Note: the PDK is modified. The flow below ran on ASAP7 with modified .lib files, in which the cells' delays, pin capacitances and power were randomly rescaled. The results are therefore not those of the original ASAP7. The other PDK files (.lef, .gds, wire RC) are unchanged.

$ cat config.mk
export PLATFORM = asap7
export DESIGN_NAME = serial_frame_receiver
export DESIGN_NICKNAME = d
export VERILOG_FILES = /design/src/rtl/serial_frame_receiver.sv
export SDC_FILE = /design/constraint.sdc
export NUM_CORES = 1
export LEC_CHECK = 0
export BUFFER_PORTS_ARGS = -buffer_cell BUFx2_ASAP7_75t_R
export CORE_MARGIN = 2.5
export CORE_UTILIZATION = 60
export CORNER = TC
export DETAILED_ROUTE_END_ITERATION = 10
export GPL_TIMING_DRIVEN = 0
export PLACE_DENSITY = 0.81
export SYNTH_ARGS = -nofsm -noshare
export SYNTH_HDL_FRONTEND = slang
export SYNTH_SLANG_ARGS = --single-unit
export TC_NLDM_LIB_FILES = /design/modified/asap7sc7p5t_AO_RVT_TT_nldm_211120.lib /design/modified/asap7sc7p5t_INVBUF_RVT_TT_nldm_220122.lib /design/modified/asap7sc7p5t_OA_RVT_TT_nldm_211120.lib /design/modified/asap7sc7p5t_SIMPLE_RVT_TT_nldm_211120.lib /design/modified/asap7sc7p5t_SEQ_RVT_TT_nldm_220123.lib
$ cat constraint.sdc
# times in ps, capacitances in fF
create_clock -name clk -period 510 [get_ports clk]
set_input_delay 51 -clock clk [delete_from_list [all_inputs] [get_ports clk]]
set_output_delay 51 -clock clk [all_outputs]
set_load 2 [all_outputs]
$ cat src/rtl/serial_frame_receiver.sv
// Oversampling UART-style receiver: majority-vote bit sampling, false-start
// rejection, and separate parity, framing and break reporting.
module serial_frame_receiver #(
    parameter int OVERSAMPLE = 4,
    parameter int DATA_BITS  = 8,
    parameter int PARITY     = 0,
    parameter int STOP_BITS  = 1
) (
    input  logic                 clk,
    input  logic                 rst_x,
    input  logic                 i_rx,
    output logic [DATA_BITS-1:0] o_data,
    output logic                 o_valid,
    output logic                 o_parity_error,
    output logic                 o_framing_error,
    output logic                 o_break,
    output logic                 o_busy
);

    localparam int PW = $clog2(OVERSAMPLE);
    localparam int M  = OVERSAMPLE / 2;
    localparam logic [PW-1:0] PH_S0   = PW'(M - 1);
    localparam logic [PW-1:0] PH_S1   = PW'(M);
    localparam logic [PW-1:0] PH_DEC  = PW'(M + 1);
    localparam logic [PW-1:0] PH_LAST = PW'(OVERSAMPLE - 1);
    localparam logic [3:0]    DATA_LAST = 4'(DATA_BITS - 1);
    localparam logic [3:0]    STOP_LAST = 4'(STOP_BITS - 1);
    localparam logic          PAR_ODD   = (PARITY == 1);

    typedef enum logic [2:0] {
        IDLE,
        START,
        DATA,
        PAR,
        STOP,
        WAIT_HIGH
    } state_t;

    state_t                 state;
    logic [PW-1:0]          phase;
    logic [3:0]             bit_cnt;
    logic [DATA_BITS-1:0]   shreg;
    logic                   rx_meta;
    logic                   rx_sync;
    logic                   rx_prev;
    logic                   samp0;
    logic                   samp1;
    logic                   par_bit;
    logic                   stop_ok;
    logic                   any_one;

    logic                   maj;
    logic                   decide;
    logic                   wrap;
    logic                   fell;
    logic                   par_exp;

    assign maj     = (samp0 & samp1) | (samp0 & rx_sync) | (samp1 & rx_sync);
    assign decide  = (phase == PH_DEC);
    assign wrap    = (phase == PH_LAST);
    assign fell    = rx_prev & ~rx_sync;
    assign par_exp = (^shreg) ^ PAR_ODD;

    always_ff @(posedge clk or negedge rst_x) begin
        if (!rst_x) begin
            rx_meta <= 1'b1;
            rx_sync <= 1'b1;
            rx_prev <= 1'b1;
        end else begin
            rx_meta <= i_rx;
            rx_sync <= rx_meta;
            rx_prev <= rx_sync;
        end
    end

    always_ff @(posedge clk or negedge rst_x) begin
        if (!rst_x) begin
            state           <= IDLE;
            phase           <= '0;
            bit_cnt         <= '0;
            shreg           <= '0;
            samp0           <= 1'b1;
            samp1           <= 1'b1;
            par_bit         <= 1'b0;
            stop_ok         <= 1'b1;
            any_one         <= 1'b0;
            o_data          <= '0;
            o_valid         <= 1'b0;
            o_parity_error  <= 1'b0;
            o_framing_error <= 1'b0;
            o_break         <= 1'b0;
            o_busy          <= 1'b0;
        end else begin
            o_valid         <= 1'b0;
            o_parity_error  <= 1'b0;
            o_framing_error <= 1'b0;
            o_break         <= 1'b0;
            phase           <= wrap ? '0 : phase + 1'b1;
            if (phase == PH_S0) samp0 <= rx_sync;
            if (phase == PH_S1) samp1 <= rx_sync;

            case (state)
                IDLE: begin
                    if (fell) begin
                        state   <= START;
                        phase   <= '0;
                        bit_cnt <= '0;
                        stop_ok <= 1'b1;
                        any_one <= 1'b0;
                        o_busy  <= 1'b1;
                    end
                end
                START: begin
                    if (decide && maj) begin
                        state  <= IDLE;
                        o_busy <= 1'b0;
                    end else if (wrap) begin
                        state <= DATA;
                    end
                end
                DATA: begin
                    if (decide) begin
                        shreg   <= {maj, shreg[DATA_BITS-1:1]};
                        any_one <= any_one | maj;
                    end
                    if (wrap) begin
                        if (bit_cnt == DATA_LAST) begin
                            bit_cnt <= '0;
                            state   <= (PARITY != 0) ? PAR : STOP;
                        end else begin
                            bit_cnt <= bit_cnt + 1'b1;
                        end
                    end
                end
                PAR: begin
                    if (decide) begin
                        par_bit <= maj;
                        any_one <= any_one | maj;
                    end
                    if (wrap) state <= STOP;
                end
                STOP: begin
                    if (wrap && bit_cnt != STOP_LAST) bit_cnt <= bit_cnt + 1'b1;
                    if (decide && bit_cnt != STOP_LAST) begin
                        stop_ok <= stop_ok & maj;
                        any_one <= any_one | maj;
                    end else if (decide) begin
                        if (!(any_one | maj)) begin
                            o_break <= 1'b1;
                            o_data  <= '0;
                            state   <= WAIT_HIGH;
                        end else begin
                            o_data <= shreg;
                            if (stop_ok & maj) begin
                                o_valid        <= 1'b1;
                                o_parity_error <= (PARITY != 0) && (par_bit != par_exp);
                            end else begin
                                o_framing_error <= 1'b1;
                            end
                            // A start edge landing on this cycle would be lost by the
                            // IDLE edge detector, so it re-arms the frame directly.
                            if (fell) begin
                                state   <= START;
                                phase   <= '0;
                                bit_cnt <= '0;
                                stop_ok <= 1'b1;
                                any_one <= 1'b0;
                            end else begin
                                state  <= IDLE;
                                o_busy <= 1'b0;
                            end
                        end
                    end
                end
                WAIT_HIGH: begin
                    if (rx_sync) begin
                        state  <= IDLE;
                        o_busy <= 1'b0;
                    end
                end
                default: begin
                    state  <= IDLE;
                    o_busy <= 1'b0;
                end
            endcase
        end
    end

endmodule

$ cat asap7_excerpts/config.mk
# Excerpt of asap7/config.mk
# The design's config.mk overrides what is set with ?=.
export DONT_USE_CELLS          = *x1p*_ASAP7* *xp*_ASAP7*
export DONT_USE_CELLS          += SDF* ICG*
export IO_PLACER_H             ?= M4
export IO_PLACER_V             ?= M5
export PLACE_DENSITY ?= 0.60
export MIN_ROUTING_LAYER       ?= M2
export MIN_CLK_ROUTING_LAYER   ?= M4
export MAX_ROUTING_LAYER       ?= M7
$ cat asap7_excerpts/tech.lef
# Excerpt of asap7/lef/asap7_tech_1x_201209.lef
LAYER M2
  TYPE ROUTING ;
  DIRECTION HORIZONTAL ;
  WIDTH 0.018 ;
  PITCH 0.045 0.036 ;
END M2
LAYER M3
  TYPE ROUTING ;
  DIRECTION VERTICAL ;
  PITCH 0.036 ;
  WIDTH 0.018 ;
END M3
LAYER M4
  TYPE ROUTING ;
  DIRECTION HORIZONTAL ;
  PITCH 0.048 ;
  WIDTH 0.024 ;
END M4
LAYER M5
  TYPE ROUTING ;
  DIRECTION VERTICAL ;
  PITCH 0.048 ;
  WIDTH 0.024 ;
END M5
LAYER M6
  TYPE ROUTING ;
  DIRECTION HORIZONTAL ;
  PITCH 0.064 ;
  WIDTH 0.032 ;
END M6
LAYER M7
  TYPE ROUTING ;
  DIRECTION VERTICAL ;
  PITCH 0.064 ;
  WIDTH 0.032 ;
  TYPE ROUTING ;
  DIRECTION VERTICAL ;
END M7
# Excerpt of asap7/lef/asap7sc7p5t_28_R_1x_220121a.lef
SITE asap7sc7p5t
  CLASS CORE ;
  SIZE 0.054 BY 0.270 ;
END asap7sc7p5t
$ cat asap7_excerpts/setRC.tcl
# Excerpt of asap7/setRC.tcl
# kohm/um and fF/um, for estimates until the routed wires are extracted.
set_layer_rc -layer M2 -resistance 4.62311E-02 -capacitance 1.84542E-01
set_layer_rc -layer M3 -resistance 3.63251E-02 -capacitance 1.53955E-01
set_layer_rc -layer M4 -resistance 2.03083E-02 -capacitance 1.89434E-01
set_layer_rc -layer M5 -resistance 1.93005E-02 -capacitance 1.71593E-01
set_layer_rc -layer M6 -resistance 1.18619E-02 -capacitance 1.76146E-01
set_layer_rc -layer M7 -resistance 1.25311E-02 -capacitance 1.47030E-01
set_wire_rc -signal -resistance 3.23151E-02 -capacitance 1.73323E-01
set_wire_rc -clock -resistance 5.13971E-02 -capacitance 1.44549E-01
$ cat asap7_excerpts/modified/cells.lib
/* Modified .lib (not the original ASAP7 values) */
/* An excerpt, not the whole library; the values are the modified ones that the flow read. Cells:
   for some kinds of gate, the type with the most instances after synthesis (run 1). Some cells of
   the worst setup path after synthesis (run 1) are included. Delay tables are given for some arcs
   of that path, cut to the rows and columns near its slews and loads. Of an arc's conditions, only
   those that set its delay on the path are kept. Further tables are examples, with their first few
   index points only. All files have the units and conditions of the first. Other cells, attributes
   and tables are omitted. */
/* /design/modified/asap7sc7p5t_AO_RVT_TT_nldm_211120.lib (modified) */
library (asap7sc7p5t_AO_RVT_TT_nldm_211120) {
  delay_model : table_lookup;
  capacitive_load_unit (1,ff);
  leakage_power_unit : "1pW";
  time_unit : "1ps";
  voltage_unit : "1V";
  nom_voltage : 0.7;
  lu_table_template (delay_template_7x7_x1) {
    variable_1 : input_net_transition;
    variable_2 : total_output_net_capacitance;
  }
  cell (AO222x2_ASAP7_75t_R) {
    area : 0.17496;
    pin (Y) {
      direction : output;
      function : "(A1 * A2) + (B1 * B2) + (C1 * C2)";
      timing () {
        related_pin : "C1";
        timing_sense : positive_unate;
        timing_type : combinational;
        when : "(A1 * !A2 * B1 * !B2 * C2)";
        cell_fall (delay_template_7x7_x1) {
          index_1 ("10, 20");
          index_2 ("1.44, 2.88, 5.76");
          values ( \
            "37.2109, 41.2205, 47.5369", \
            "39.4935, 43.5052, 49.8094" \
          );
        }
      }
    }
    pin (A1) {
      direction : input;
      capacitance : 0.40001;
    }
    pin (A2) {
      direction : input;
      capacitance : 0.375706;
    }
    pin (B1) {
      direction : input;
      capacitance : 0.397411;
    }
    pin (B2) {
      direction : input;
      capacitance : 0.364304;
    }
    pin (C1) {
      direction : input;
      capacitance : 0.430075;
    }
    pin (C2) {
      direction : input;
      capacitance : 0.398425;
    }
  }
  cell (AOI21x1_ASAP7_75t_R) {
    area : 0.11664;
    leakage_power () {
      value : 120.611;
    }
    pin (Y) {
      direction : output;
      function : "(!A1 * !B) + (!A2 * !B)";
    }
    pin (A1) {
      direction : input;
      capacitance : 0.81214;
    }
    pin (A2) {
      direction : input;
      capacitance : 0.703201;
    }
    pin (B) {
      direction : input;
      capacitance : 0.82809;
    }
  }
}
/* /design/modified/asap7sc7p5t_INVBUF_RVT_TT_nldm_220122.lib (modified) */
library (asap7sc7p5t_INVBUF_RVT_TT_nldm_211120) {
  lu_table_template (delay_template_7x7_x1) {
    variable_1 : input_net_transition;
    variable_2 : total_output_net_capacitance;
  }
  power_lut_template (power_template_7x7_x1) {
    variable_1 : input_transition_time;
    variable_2 : total_output_net_capacitance;
  }
  cell (BUFx2_ASAP7_75t_R) {
    area : 0.0729;
    leakage_power () {
      value : 81.8556;
    }
    pin (Y) {
      direction : output;
      function : "A";
    }
    pin (A) {
      direction : input;
      capacitance : 0.491537;
    }
  }
  cell (BUFx6f_ASAP7_75t_R) {
    area : 0.1458;
    pin (Y) {
      direction : output;
      function : "A";
      timing () {
        related_pin : "A";
        timing_sense : positive_unate;
        timing_type : combinational;
        cell_fall (delay_template_7x7_x1) {
          index_1 ("5, 10, 20");
          index_2 ("2.88, 5.76");
          values ( \
            "15.6972, 17.9233", \
            "17.5089, 19.7368", \
            "21.0478, 23.2441" \
          );
        }
      }
    }
    pin (A) {
      direction : input;
      capacitance : 1.10664;
    }
  }
  cell (INVx1_ASAP7_75t_R) {
    area : 0.04374;
    leakage_power () {
      value : 31.2069;
    }
    pin (Y) {
      direction : output;
      function : "!A";
      timing () {
        related_pin : "A";
        timing_sense : negative_unate;
        timing_type : combinational;
        cell_rise (delay_template_7x7_x1) {
          index_1 ("5, 10");
          index_2 ("0.72, 1.44");
          values ( \
            "5.66386, 8.06982", \
            "7.13348, 9.52504" \
          );
        }
      }
      internal_power () {
        related_pin : "A";
        rise_power (power_template_7x7_x1) {
          index_1 ("5, 10, 20");
          index_2 ("0.72, 1.44");
          values ( \
            "0.11185, 0.114776", \
            "0.106938, 0.109699", \
            "0.105216, 0.106961" \
          );
        }
      }
    }
    pin (A) {
      direction : input;
      capacitance : 0.52074;
    }
  }
}
/* /design/modified/asap7sc7p5t_OA_RVT_TT_nldm_211120.lib (modified) */
library (asap7sc7p5t_OA_RVT_TT_nldm_211120) {
  lu_table_template (delay_template_7x7_x1) {
    variable_1 : input_net_transition;
    variable_2 : total_output_net_capacitance;
  }
  cell (OA21x2_ASAP7_75t_R) {
    area : 0.10206;
    leakage_power () {
      value : 160.04;
    }
    pin (Y) {
      direction : output;
      function : "(A1 * B) + (A2 * B)";
      timing () {
        related_pin : "A1";
        timing_sense : positive_unate;
        timing_type : combinational;
        cell_rise (delay_template_7x7_x1) {
          index_1 ("5, 10");
          index_2 ("1.44, 2.88, 5.76");
          values ( \
            "15.1451, 17.7931, 22.3892", \
            "16.2372, 18.8834, 23.4737" \
          );
        }
      }
    }
    pin (A1) {
      direction : input;
      capacitance : 0.571325;
    }
    pin (A2) {
      direction : input;
      capacitance : 0.602438;
    }
    pin (B) {
      direction : input;
      capacitance : 0.589834;
    }
  }
}
/* /design/modified/asap7sc7p5t_SIMPLE_RVT_TT_nldm_211120.lib (modified) */
library (asap7sc7p5t_SIMPLE_RVT_TT_nldm_211120) {
  lu_table_template (delay_template_7x7_x1) {
    variable_1 : input_net_transition;
    variable_2 : total_output_net_capacitance;
  }
  power_lut_template (power_template_7x7_x1) {
    variable_1 : input_transition_time;
    variable_2 : total_output_net_capacitance;
  }
  cell (AND2x2_ASAP7_75t_R) {
    area : 0.08748;
    leakage_power () {
      value : 145.292;
    }
    pin (Y) {
      direction : output;
      function : "(A * B)";
      timing () {
        related_pin : "A";
        timing_sense : positive_unate;
        timing_type : combinational;
        cell_rise (delay_template_7x7_x1) {
          index_1 ("5, 10");
          index_2 ("1.44, 2.88, 5.76");
          values ( \
            "16.2859, 19.289, 24.5067", \
            "17.3011, 20.2952, 25.5329" \
          );
        }
      }
      internal_power () {
        related_pin : "B";
        rise_power (power_template_7x7_x1) {
          index_1 ("5, 10, 20");
          index_2 ("1.44, 2.88, 5.76");
          values ( \
            "0.19786, 0.206817, 0.215989", \
            "0.194038, 0.202897, 0.21228", \
            "0.187154, 0.192295, 0.200478" \
          );
        }
      }
    }
    pin (A) {
      direction : input;
      capacitance : 0.396327;
    }
    pin (B) {
      direction : input;
      capacitance : 0.431584;
    }
  }
  cell (MAJx2_ASAP7_75t_R) {
    area : 0.13122;
    leakage_power () {
      value : 202.54;
    }
    pin (Y) {
      direction : output;
      function : "(A * B) + (A * C) + (B * C)";
      timing () {
        related_pin : "A";
        timing_sense : positive_unate;
        timing_type : combinational;
        cell_rise (delay_template_7x7_x1) {
          index_1 ("5, 10");
          index_2 ("1.44, 2.88, 5.76");
          values ( \
            "24.2052, 28.5004, 35.7932", \
            "25.8529, 30.1395, 37.432" \
          );
        }
      }
    }
    pin (A) {
      direction : input;
      capacitance : 0.597618;
    }
    pin (B) {
      direction : input;
      capacitance : 1.12771;
    }
    pin (C) {
      direction : input;
      capacitance : 0.95901;
    }
  }
  cell (NAND2x1_ASAP7_75t_R) {
    area : 0.08748;
    leakage_power () {
      value : 47.4425;
    }
    pin (Y) {
      direction : output;
      function : "(!A) + (!B)";
      timing () {
        related_pin : "A";
        timing_sense : negative_unate;
        timing_type : combinational;
        cell_rise (delay_template_7x7_x1) {
          index_1 ("5, 10");
          index_2 ("0.72, 1.44");
          values ( \
            "6.22626, 8.00478", \
            "7.2555, 9.0924" \
          );
        }
      }
    }
    pin (A) {
      direction : input;
      capacitance : 1.03969;
    }
    pin (B) {
      direction : input;
      capacitance : 1.03985;
    }
  }
  cell (NOR2x1_ASAP7_75t_R) {
    area : 0.08748;
    leakage_power () {
      value : 41.852;
    }
    pin (Y) {
      direction : output;
      function : "(!A * !B)";
      timing () {
        related_pin : "A";
        timing_sense : negative_unate;
        timing_type : combinational;
        cell_rise (delay_template_7x7_x1) {
          index_1 ("5, 10, 20");
          index_2 ("0.72, 1.44, 2.88");
          values ( \
            "9.02126, 11.7484, 17.1208", \
            "10.4828, 13.2314, 18.6318", \
            "12.8032, 15.8618, 21.2911" \
          );
        }
      }
    }
    pin (A) {
      direction : input;
      capacitance : 0.700952;
    }
    pin (B) {
      direction : input;
      capacitance : 0.712026;
    }
  }
  cell (OR2x2_ASAP7_75t_R) {
    area : 0.08748;
    pin (Y) {
      direction : output;
      function : "(A) + (B)";
      timing () {
        related_pin : "A";
        timing_sense : positive_unate;
        timing_type : combinational;
        cell_fall (delay_template_7x7_x1) {
          index_1 ("5, 10, 20, 40, 80, 160");
          index_2 ("1.44, 2.88");
          values ( \
            "18.6334, 21.3804", \
            "19.7332, 22.472", \
            "21.8155, 24.556", \
            "25.5335, 28.2971", \
            "30.9821, 33.909", \
            "38.4388, 41.5874" \
          );
        }
      }
    }
    pin (A) {
      direction : input;
      capacitance : 0.476314;
    }
    pin (B) {
      direction : input;
      capacitance : 0.489518;
    }
  }
  cell (OR3x1_ASAP7_75t_R) {
    area : 0.08748;
    leakage_power () {
      value : 45.4418;
    }
    pin (Y) {
      direction : output;
      function : "(A) + (B) + (C)";
    }
    pin (A) {
      direction : input;
      capacitance : 0.556018;
    }
    pin (B) {
      direction : input;
      capacitance : 0.519878;
    }
    pin (C) {
      direction : input;
      capacitance : 0.520147;
    }
  }
  cell (TIEHIx1_ASAP7_75t_R) {
    area : 0.04374;
    leakage_power () {
      value : 0.885601;
    }
    pin (H) {
      direction : output;
      function : "1";
    }
  }
  cell (XOR2x2_ASAP7_75t_R) {
    area : 0.16038;
    leakage_power () {
      value : 157.935;
    }
    pin (Y) {
      direction : output;
      function : "(A * !B) + (!A * B)";
      timing () {
        related_pin : "A";
        timing_sense : positive_unate;
        timing_type : combinational;
        when : "!B";
        cell_rise (delay_template_7x7_x1) {
          index_1 ("5, 10");
          index_2 ("1.44, 2.88");
          values ( \
            "12.9905, 15.1936", \
            "13.6708, 15.8724" \
          );
        }
      }
    }
    pin (A) {
      direction : input;
      capacitance : 0.709044;
    }
    pin (B) {
      direction : input;
      capacitance : 0.748464;
    }
  }
}
/* /design/modified/asap7sc7p5t_SEQ_RVT_TT_nldm_220123.lib (modified) */
library (asap7sc7p5t_SEQ_RVT_TT_nldm_220123) {
  lu_table_template (delay_template_7x7) {
    variable_1 : input_net_transition;
    variable_2 : total_output_net_capacitance;
  }
  power_lut_template (passive_power_template_7x1) {
    variable_1 : input_transition_time;
  }
  cell (DFFASRHQNx1_ASAP7_75t_R) {
    area : 0.37908;
    leakage_power () {
      value : 282.784;
    }
    pin (QN) {
      direction : output;
      function : "IQN";
      timing () {
        related_pin : "CLK";
        timing_sense : non_unate;
        timing_type : rising_edge;
        cell_fall (delay_template_7x7) {
          index_1 ("5, 10");
          index_2 ("2.88, 5.76");
          values ( \
            "67.8883, 81.4518", \
            "69.6349, 83.1982" \
          );
        }
      }
    }
    pin (CLK) {
      direction : input;
      capacitance : 0.449012;
      internal_power () {
        when : "(!D * !RESETN * !SETN * !QN)";
        rise_power (passive_power_template_7x1) {
          index_1 ("5, 10");
          values ( \
            "0.208271, 0.206004" \
          );
        }
      }
    }
    pin (D) {
      direction : input;
      capacitance : 0.544829;
    }
    pin (RESETN) {
      direction : input;
      capacitance : 0.717596;
    }
    pin (SETN) {
      direction : input;
      capacitance : 1.04707;
    }
    ff (IQN,IQNN) {
      clear : "!SETN";
      clocked_on : "CLK";
      next_state : "!D";
      preset : "!RESETN";
    }
  }
}
(results with the modified .lib)
Use of the excerpt's cells after synthesis (run 1)
{ "synth_cells_by_type": {"columns": ["lib_cell", "n", "total_area_um2"], "rows": [
  ["DFFASRHQNx1", 36, 13.647],
  ["INVx1", 29, 1.268],
  ["AND2x2", 17, 1.487],
  ["OA21x2", 12, 1.225],
  ["OR3x1", 11, 0.962],
  ["AOI21x1", 10, 1.166],
  ["BUFx2", 9, 0.656],
  ["NAND2x1", 8, 0.700],
  ["NOR2x1", 6, 0.525],
  ["OR2x2", 4, 0.350],
  ["BUFx6f", 2, 0.292],
  ["AO222x2", 1, 0.175],
  ["XOR2x2", 1, 0.160],
  ["MAJx2", 1, 0.131],
  ["TIEHIx1", 1, 0.044],
  ["types not in the excerpt (13)", 44, 4.564],
  ["all cells", 192, 27.352]
]} }

Cell delays on the worst setup path before layout (run 1)
Ideal clock, no wire load.
{ "synth_path_start": {"path_type": "reg-to-reg", "launch_clock_arrival_ps": 0.0} }
{ "synth_path_arcs": {"columns": ["lib_cell", "pins", "edges", "input_slew_ps", "load_fF", "arc_delay_ps"], "rows": [
  ["DFFASRHQNx1", "CLK->QN", "rise->fall", 0.0, 3.81, 70.5],
  ["OR2x2", "A->Y", "fall->fall", 44.5, 1.11, 25.5],
  ["BUFx6f", "A->Y", "fall->fall", 8.9, 4.75, 18.5],
  ["OR4x1", "D->Y", "fall->fall", 10.0, 1.11, 31.9],
  ["BUFx6f", "A->Y", "fall->fall", 13.5, 4.92, 20.3],
  ["AO222x2", "C1->Y", "fall->fall", 10.2, 1.88, 38.5],
  ["OR2x2", "A->Y", "fall->fall", 15.8, 0.42, 19.0],
  ["AO21x1", "A2->Y", "fall->fall", 6.2, 0.58, 17.0],
  ["BUFx3", "A->Y", "fall->fall", 8.2, 0.54, 16.2]
]} }
{ "synth_path_end": {"arrival_ps": 257.4, "required_time_ps": 502.2, "setup_slack_ps": 244.9} }

(results with the modified .lib)
==> flow_summary.ini, run 1 <==
[clocking]
worstSkewPairLatency_ps = 51
clock_path_buffers = 2
cts_tree = built
cts.sinks = 36
cts_buffers = 5
cts.htree.levels = 2
clockRootBuffer = BUFx2
cts.reportedPaths.clkPinSlew_ps = 32

[drt]
dr.pass1.iters = 2
wirelength_um = 441
wl_per_cell_um = 1.480
first_iter_violations = 63
drc_errors = 0
via_per_inst = 5.980
vias = 1782
ant_nets = 0

[timing]
timing.setup.tns_ps = 0
whs_ps = 12.40
hold_viol_final = 0
grt_setup_unrepaired = no
period_share = 0.5561
tightest_slew_ps = 158.4
slew_headroom = 0.5049
fmax_mhz = 3526
finClkSkew_ps = 4.553
setup_viol = 0
slew_violations = 0
min_period_ps = 283.6

[min_path]
min_path_type = in -> reg

[grt]
grt_pass1_wl_um = 731
grt.overflow.total = 0
grt_pass1_vias = 1561
grt_usage = 0.04045
grt_max_degree = 37

[power_and_ir_drop]
switching_share = 0.3949
power_frac_seq = 0.338
irDropWorstVdd_v = 0.002456
power_density_mw_per_mm2 = 10870
internal_power_uw = 212.9
p_leak_uw = 0.01832
p_sw_uw = 139.0
clkPwrFrac = 0.176
comb_power_share = 0.486

[outcome]
outcome = finished clean

[setup_path]
crit_type = reg -> reg
required_ps = 559
worstSetupEndpointType = flop
critical_path_peak_fanout = 10
cp.arrival_ps = 332
worstSetupStartpointType = flop

[floorplanning]
die-area_um2 = 138.1
dieWidth_um = 11.75
coreArea_um2 = 43.39
rows = 24
initial_utilization = 0.6304
die_height_um = 11.75
ios = 16

[yosys]
synthXorXnorAreaFrac = 0.005864
syn_inst = 192
yosys_warnings = 1
synth_cell_types = 28
synth_comb_area_leader = simple AND/OR/NAND/NOR gates
yosys.area_share.simple = 0.2079
synth.avg_cell_area_um2 = 0.1425
synth-compound-area-share = 0.1951
yosysSeqAreaShare = 0.4989
synth_area_um2 = 27.35
synthAdderAreaFrac = 0.004797
ys_seq_elements = 36

[place]
port_buffers = 14
gp_congestion = 0.5211
dp_hpwl_um = 328.5

[final_layout]
drive_gt1_frac = 0.3000
multiInputGateArea_um2 = 11.31
num-fill-cells = 219
regArea_um2 = 13.65
layout.nets = 252
antenna_cells = 0
synthToLayoutAreaGrowth_pct = 18.34

[run]
max-cap-violations = 0
timing repair:
| item | 4_1_cts | 5_1_grt |
|---|---|---|
| endpoints found under the hold margin | 1 | 0 |
| hold buffers | 1 | 0 |
| resized for setup | 0 | 0 |
| setup buffers | 0 | 0 |
worst max-delay path: stages, from the launching register on:
cell and delay, ps:
DFFASRHQNx1 84, OR2x2 27, BUFx6f 19, OR4x1 32
BUFx6f 21, AO222x2 41, OR2x2 20, AO21x1 18
BUFx3 17
power groups by stage:
stage / clock network [µW] / registers, µW / logic, µW
final: 62.0 / 119 / 171
after floorplan: 0 / 117 / 145
after global routing: 65.4 / 121 / 181
after global placement: 0 / 120 / 170
after CTS: 62.8 / 119 / 172
after detailed placement: 0 / 121 / 171
synth_stat cells, drive strengths merged:
library cell | number | area (µm²)
BUF | 12 | 1.035
DFFASRHQN | 36 | 13.65
AO32 | 1 | 0.1166
MAJ | 1 | 0.1312
OA21 | 12 | 1.225
XOR2 | 1 | 0.1604
OA211 | 3 | 0.3499
AND4 | 2 | 0.2041
OAI21 | 9 | 1.050
AND5 | 1 | 0.1166
AO21 | 9 | 0.7873
OR2 | 4 | 0.3499
TIELO | 1 | 0.04374
OA22 | 1 | 0.1458
OR3 | 11 | 0.9623
OR4 | 8 | 0.8165
NOR2 | 6 | 0.5249
AND3 | 6 | 0.5249
AO222 | 1 | 0.1750
NAND2 | 8 | 0.6998
TIEHI | 1 | 0.04374
AND2 | 17 | 1.487
AOI211 | 1 | 0.1750
INV | 29 | 1.268
AOI21 | 10 | 1.166
OAI22 | 1 | 0.1458
registers in the layout, summed over array words and instances, names as in the netlist, 2 cells and up:
| signal | cells |
|---|---|
| state | 3 |
| bit_cnt | 4 |
| phase | 2 |
| shreg | 8 |
| o_data | 8 |
metal layers:
layer  up-vias  GRT usage  routed length, µm
M1         709          -                  -
M2         977    0.09138                175
M3          82    0.07901                219
M4          14    0.01571                 38
M5           0    0.01070                  8
M6           0          0                  0
M7           -          0                  0
worst paths after layout:
path,from,end,slack [ps],cells after the start
max,phase[0],bit_cnt[2],226,8
min,i_rx,rx_meta,12,2
max reg2reg,phase[0],bit_cnt[2],226,8
min reg2reg,rx_meta,rx_sync,43,1
max in group asynchronous,rst_x,stop_ok,413,1
min in group asynchronous,rst_x,state[0],22,1
stage by stage:
stage	worst slack, ps	util	power (µW)	cell area, µm²	cells
floorplan	244.9	-	261.4	28.88	227
global placement	233.1	0.7214	289.7	31.30	289
detailed placement	233.5	0.7214	291.5	31.30	289
CTS	227.4	0.7460	353.5	32.37	298
global route	222.0	0.7460	367.3	32.37	298
finish	226.4	0.7460	351.9	32.37	298
final cells by class:
cell class | count | area share
plain buffers | 12 | 0.03198
multi-input cells | 113 | 0.3496
flip-flops and latches | 36 | 0.4216
repair buffers | 15 | 0.03378
tie cells | 37 | 0.05000
well taps | 48 | 0.04324
inverters | 29 | 0.03919
clock buffers | 8 | 0.03063
placed cells by master (no fill, tap or decap):
| cell type | count |
|---|---|
| XOR2x2 | 1 |
| MAJx2 | 1 |
| OA22x2 | 1 |
| AND3x1 | 6 |
| OR4x1 | 8 |
| BUFx4f | 1 |
| OAI22x1 | 1 |
| AND5x1 | 1 |
| AOI21x1 | 10 |
| OR2x2 | 4 |
| NAND2x1 | 8 |
| OA211x2 | 3 |
| TIEHIx1 | 36 |
| AO32x1 | 1 |
| OAI21x1 | 9 |
| OA21x2 | 12 |
| DFFASRHQNx1 | 36 |
| AO222x2 | 1 |
| TIELOx1 | 1 |
| BUFx6f | 2 |
| NOR2x1 | 6 |
| BUFx2 | 30 |
| INVx1 | 29 |
| AOI211x1 | 1 |
| AND2x2 | 17 |
| AO21x1 | 9 |
| OR3x1 | 11 |
| BUFx24 | 1 |
| BUFx3 | 1 |
| AND4x1 | 2 |
kinds of logic after synthesis:
kind of cell / after synthesis
other cells: 2
flops: 36
simple gates: 63
buf+inv: 41
compound gates: 48
fa+ha+maj: 1
xor+xnor: 1
Note: power is estimated with default switching activity, not from simulation.
==> inputs of run 2 (changes only) <==
CORE_UTILIZATION = 59   (was 60)
PLACE_DENSITY = 0.8   (was 0.81)
clock period = 295 ps   (was 510 ps; I/O delays follow)
(results with the modified .lib)
==> run 2 against run 1 <==
  * Sequential share of layout area increased by 0.42 points
  * Via count increased by 0.73%
  * First-iteration DRC count shrank 19%
  * Largest power group unchanged
  * Critical endpoint unchanged
  * Non-clock buffer count is 1 higher
  * Highest routed layer unchanged
==> flow_summary.ini, run 2 (synthesis gave the netlist of run 1 again) <==
[outcome]
outcome = finished clean

[grt]
grt_usage = 0.04036
grt_max_degree = 37
grt_pass1_vias = 1574
grt.overflow.total = 0
grt_pass1_wl_um = 732

[clocking]
clockRootBuffer = BUFx2
cts.sinks = 36
cts.htree.levels = 2
cts.reportedPaths.clkPinSlew_ps = 35
clock_path_buffers = 2
postCtsSetupRepairBufs = 0
cts_tree = built
worstSkewPairLatency_ps = 51
cts_buffers = 5

[setup_path]
required_ps = 344
reg2reg_depth = 8
critical_path_peak_fanout = 10
cp_cell_sequence = OR2x2, BUFx6f, OR4x1, BUFx6f, AO222x2, OR2x2, AO21x1, BUFx3
critPathMaxStageDelay_ps = 84
critPathTopFamily = flip-flops
cpMaxStageDelayCell = DFFASRHQNx1
worstSetupEndpointType = flop
r2r-end = bit_cnt[2]
worst-path-buf-inv = 3
r2r_start = phase[0]
crit_type = reg -> reg
r2r_slack_ps = 12
worstSetupStartpointType = flop
cp.arrival_ps = 333

[timing]
hold_viol_final = 0
grt_setup_unrepaired = no
timing.setup.tns_ps = 0
tightest_slew_ps = 155.4
slew_violations = 0
whs_ps = 0.09332
fmax_mhz = 3527
fin_ws_ps = 11.50
min_period_ps = 283.5
period_share = 0.9610
slew_headroom = 0.5144
setup_viol = 0
finClkSkew_ps = 4.706

[drt]
dr.pass1.iters = 2
via_per_inst = 6.003
first_iter_violations = 51
vias = 1795
wl_per_cell_um = 1.478
wirelength_um = 442
drc_errors = 0
ant_nets = 0

[final_layout]
layout.nets = 253
finalInstanceArea_um2 = 32.05
synthToLayoutAreaGrowth_pct = 17.16
reg.largest.list = o_data: 8 flops, shreg: 8 flops, bit_cnt: 4 flops
drive_gt1_frac = 0.3028
finish.utilization = 0.7327
antenna_cells = 0
final_cell_mix = DFFASRHQNx1 (36), TIEHIx1 (36), BUFx2 (31), INVx1 (29), AND2x2 (17)

[run]
max-cap-violations = 0

[place]
port_buffers = 14
dp_hpwl_um = 333.1
gp_congestion = 0.5100
placed_area_um2 = 31.30
pre_cts_slack_ps = 17.08

[floorplanning]
initial_utilization = 0.6253
rows = 24
coreArea_um2 = 43.74
die-area_um2 = 139.4
dieWidth_um = 11.81
ios = 16
die_height_um = 11.81

[power_and_ir_drop]
irDropWorstVdd_v = 0.003434
power_density_mw_per_mm2 = 17900
p_leak_uw = 0.01796

[min_path]
min_path_type = in -> async
==> run 2: changes by cell type in the layout (fill, tap and decap cells not counted), sizes merged <==
cell	previous run	this run
INV	29	31
BUF	35	34
==> run 2: worst max-delay path by stage <==
stage                 endpoint  slack [ps]      from  cells past startpoint
floorplan           bit_cnt[2]          30  phase[0]                      8
global placement    bit_cnt[2]          16  phase[0]                      8
detailed placement  bit_cnt[2]          17  phase[0]                      8
CTS                 bit_cnt[2]          13  phase[0]                      8
global route        bit_cnt[2]           3  phase[0]                      8
finish              bit_cnt[2]          12  phase[0]                      8
==> run 2: timing repair <==
| action | CTS | global route |
|---|---|---|
| hold buffers | 2 | 0 |
| gates resized for setup | 0 | 0 |
| endpoints found under the hold margin | 1 | 0 |
==> run 2: worst reg2reg max path, stage delays in order, from the launching register on <==
cell and delay, ps:
DFFASRHQNx1 84, OR2x2 28, BUFx6f 19, OR4x1 33, BUFx6f 21, AO222x2 42
OR2x2 20, AO21x1 18, BUFx3 17
==> run 2: area by class of cell <==
type,count,area [µm²]
Buffer,12,1.035
Clock buffer,6,0.4374
Clock inverter,2,0.1604
Fill cell,251,11.69
Inverter,29,1.268
Multi-Input combinational cell,113,11.31
Sequential cell,36,13.65
Tap cell,48,1.400
Tie cell,37,1.618
Timing Repair Buffer,16,1.166
==> run 2: metrics by stage <==
step	power, µW	cells
2_1_floorplan	451.9	227
3_3_place_gp	501.2	289
3_5_place_dp	506.9	289
4_1_cts	575.8	299
5_1_grt	599.6	299
6_report	573.6	299
==> run 2: power by group <==
part	internal, µW	total (µW)	switching (µW)
clock network	23.8	71.0	47.1
logic	148	297	149
registers	159	205	46.7
==> run 2: metal layers <==
metal  GRT usage  up-vias  wire (µm)
M1             -      711          -
M7             0        -          0
M2       0.09925      968        179
M3       0.07350      105        203
M5      0.009749        0          7
M6             0        0          0
M4       0.01475       11         51
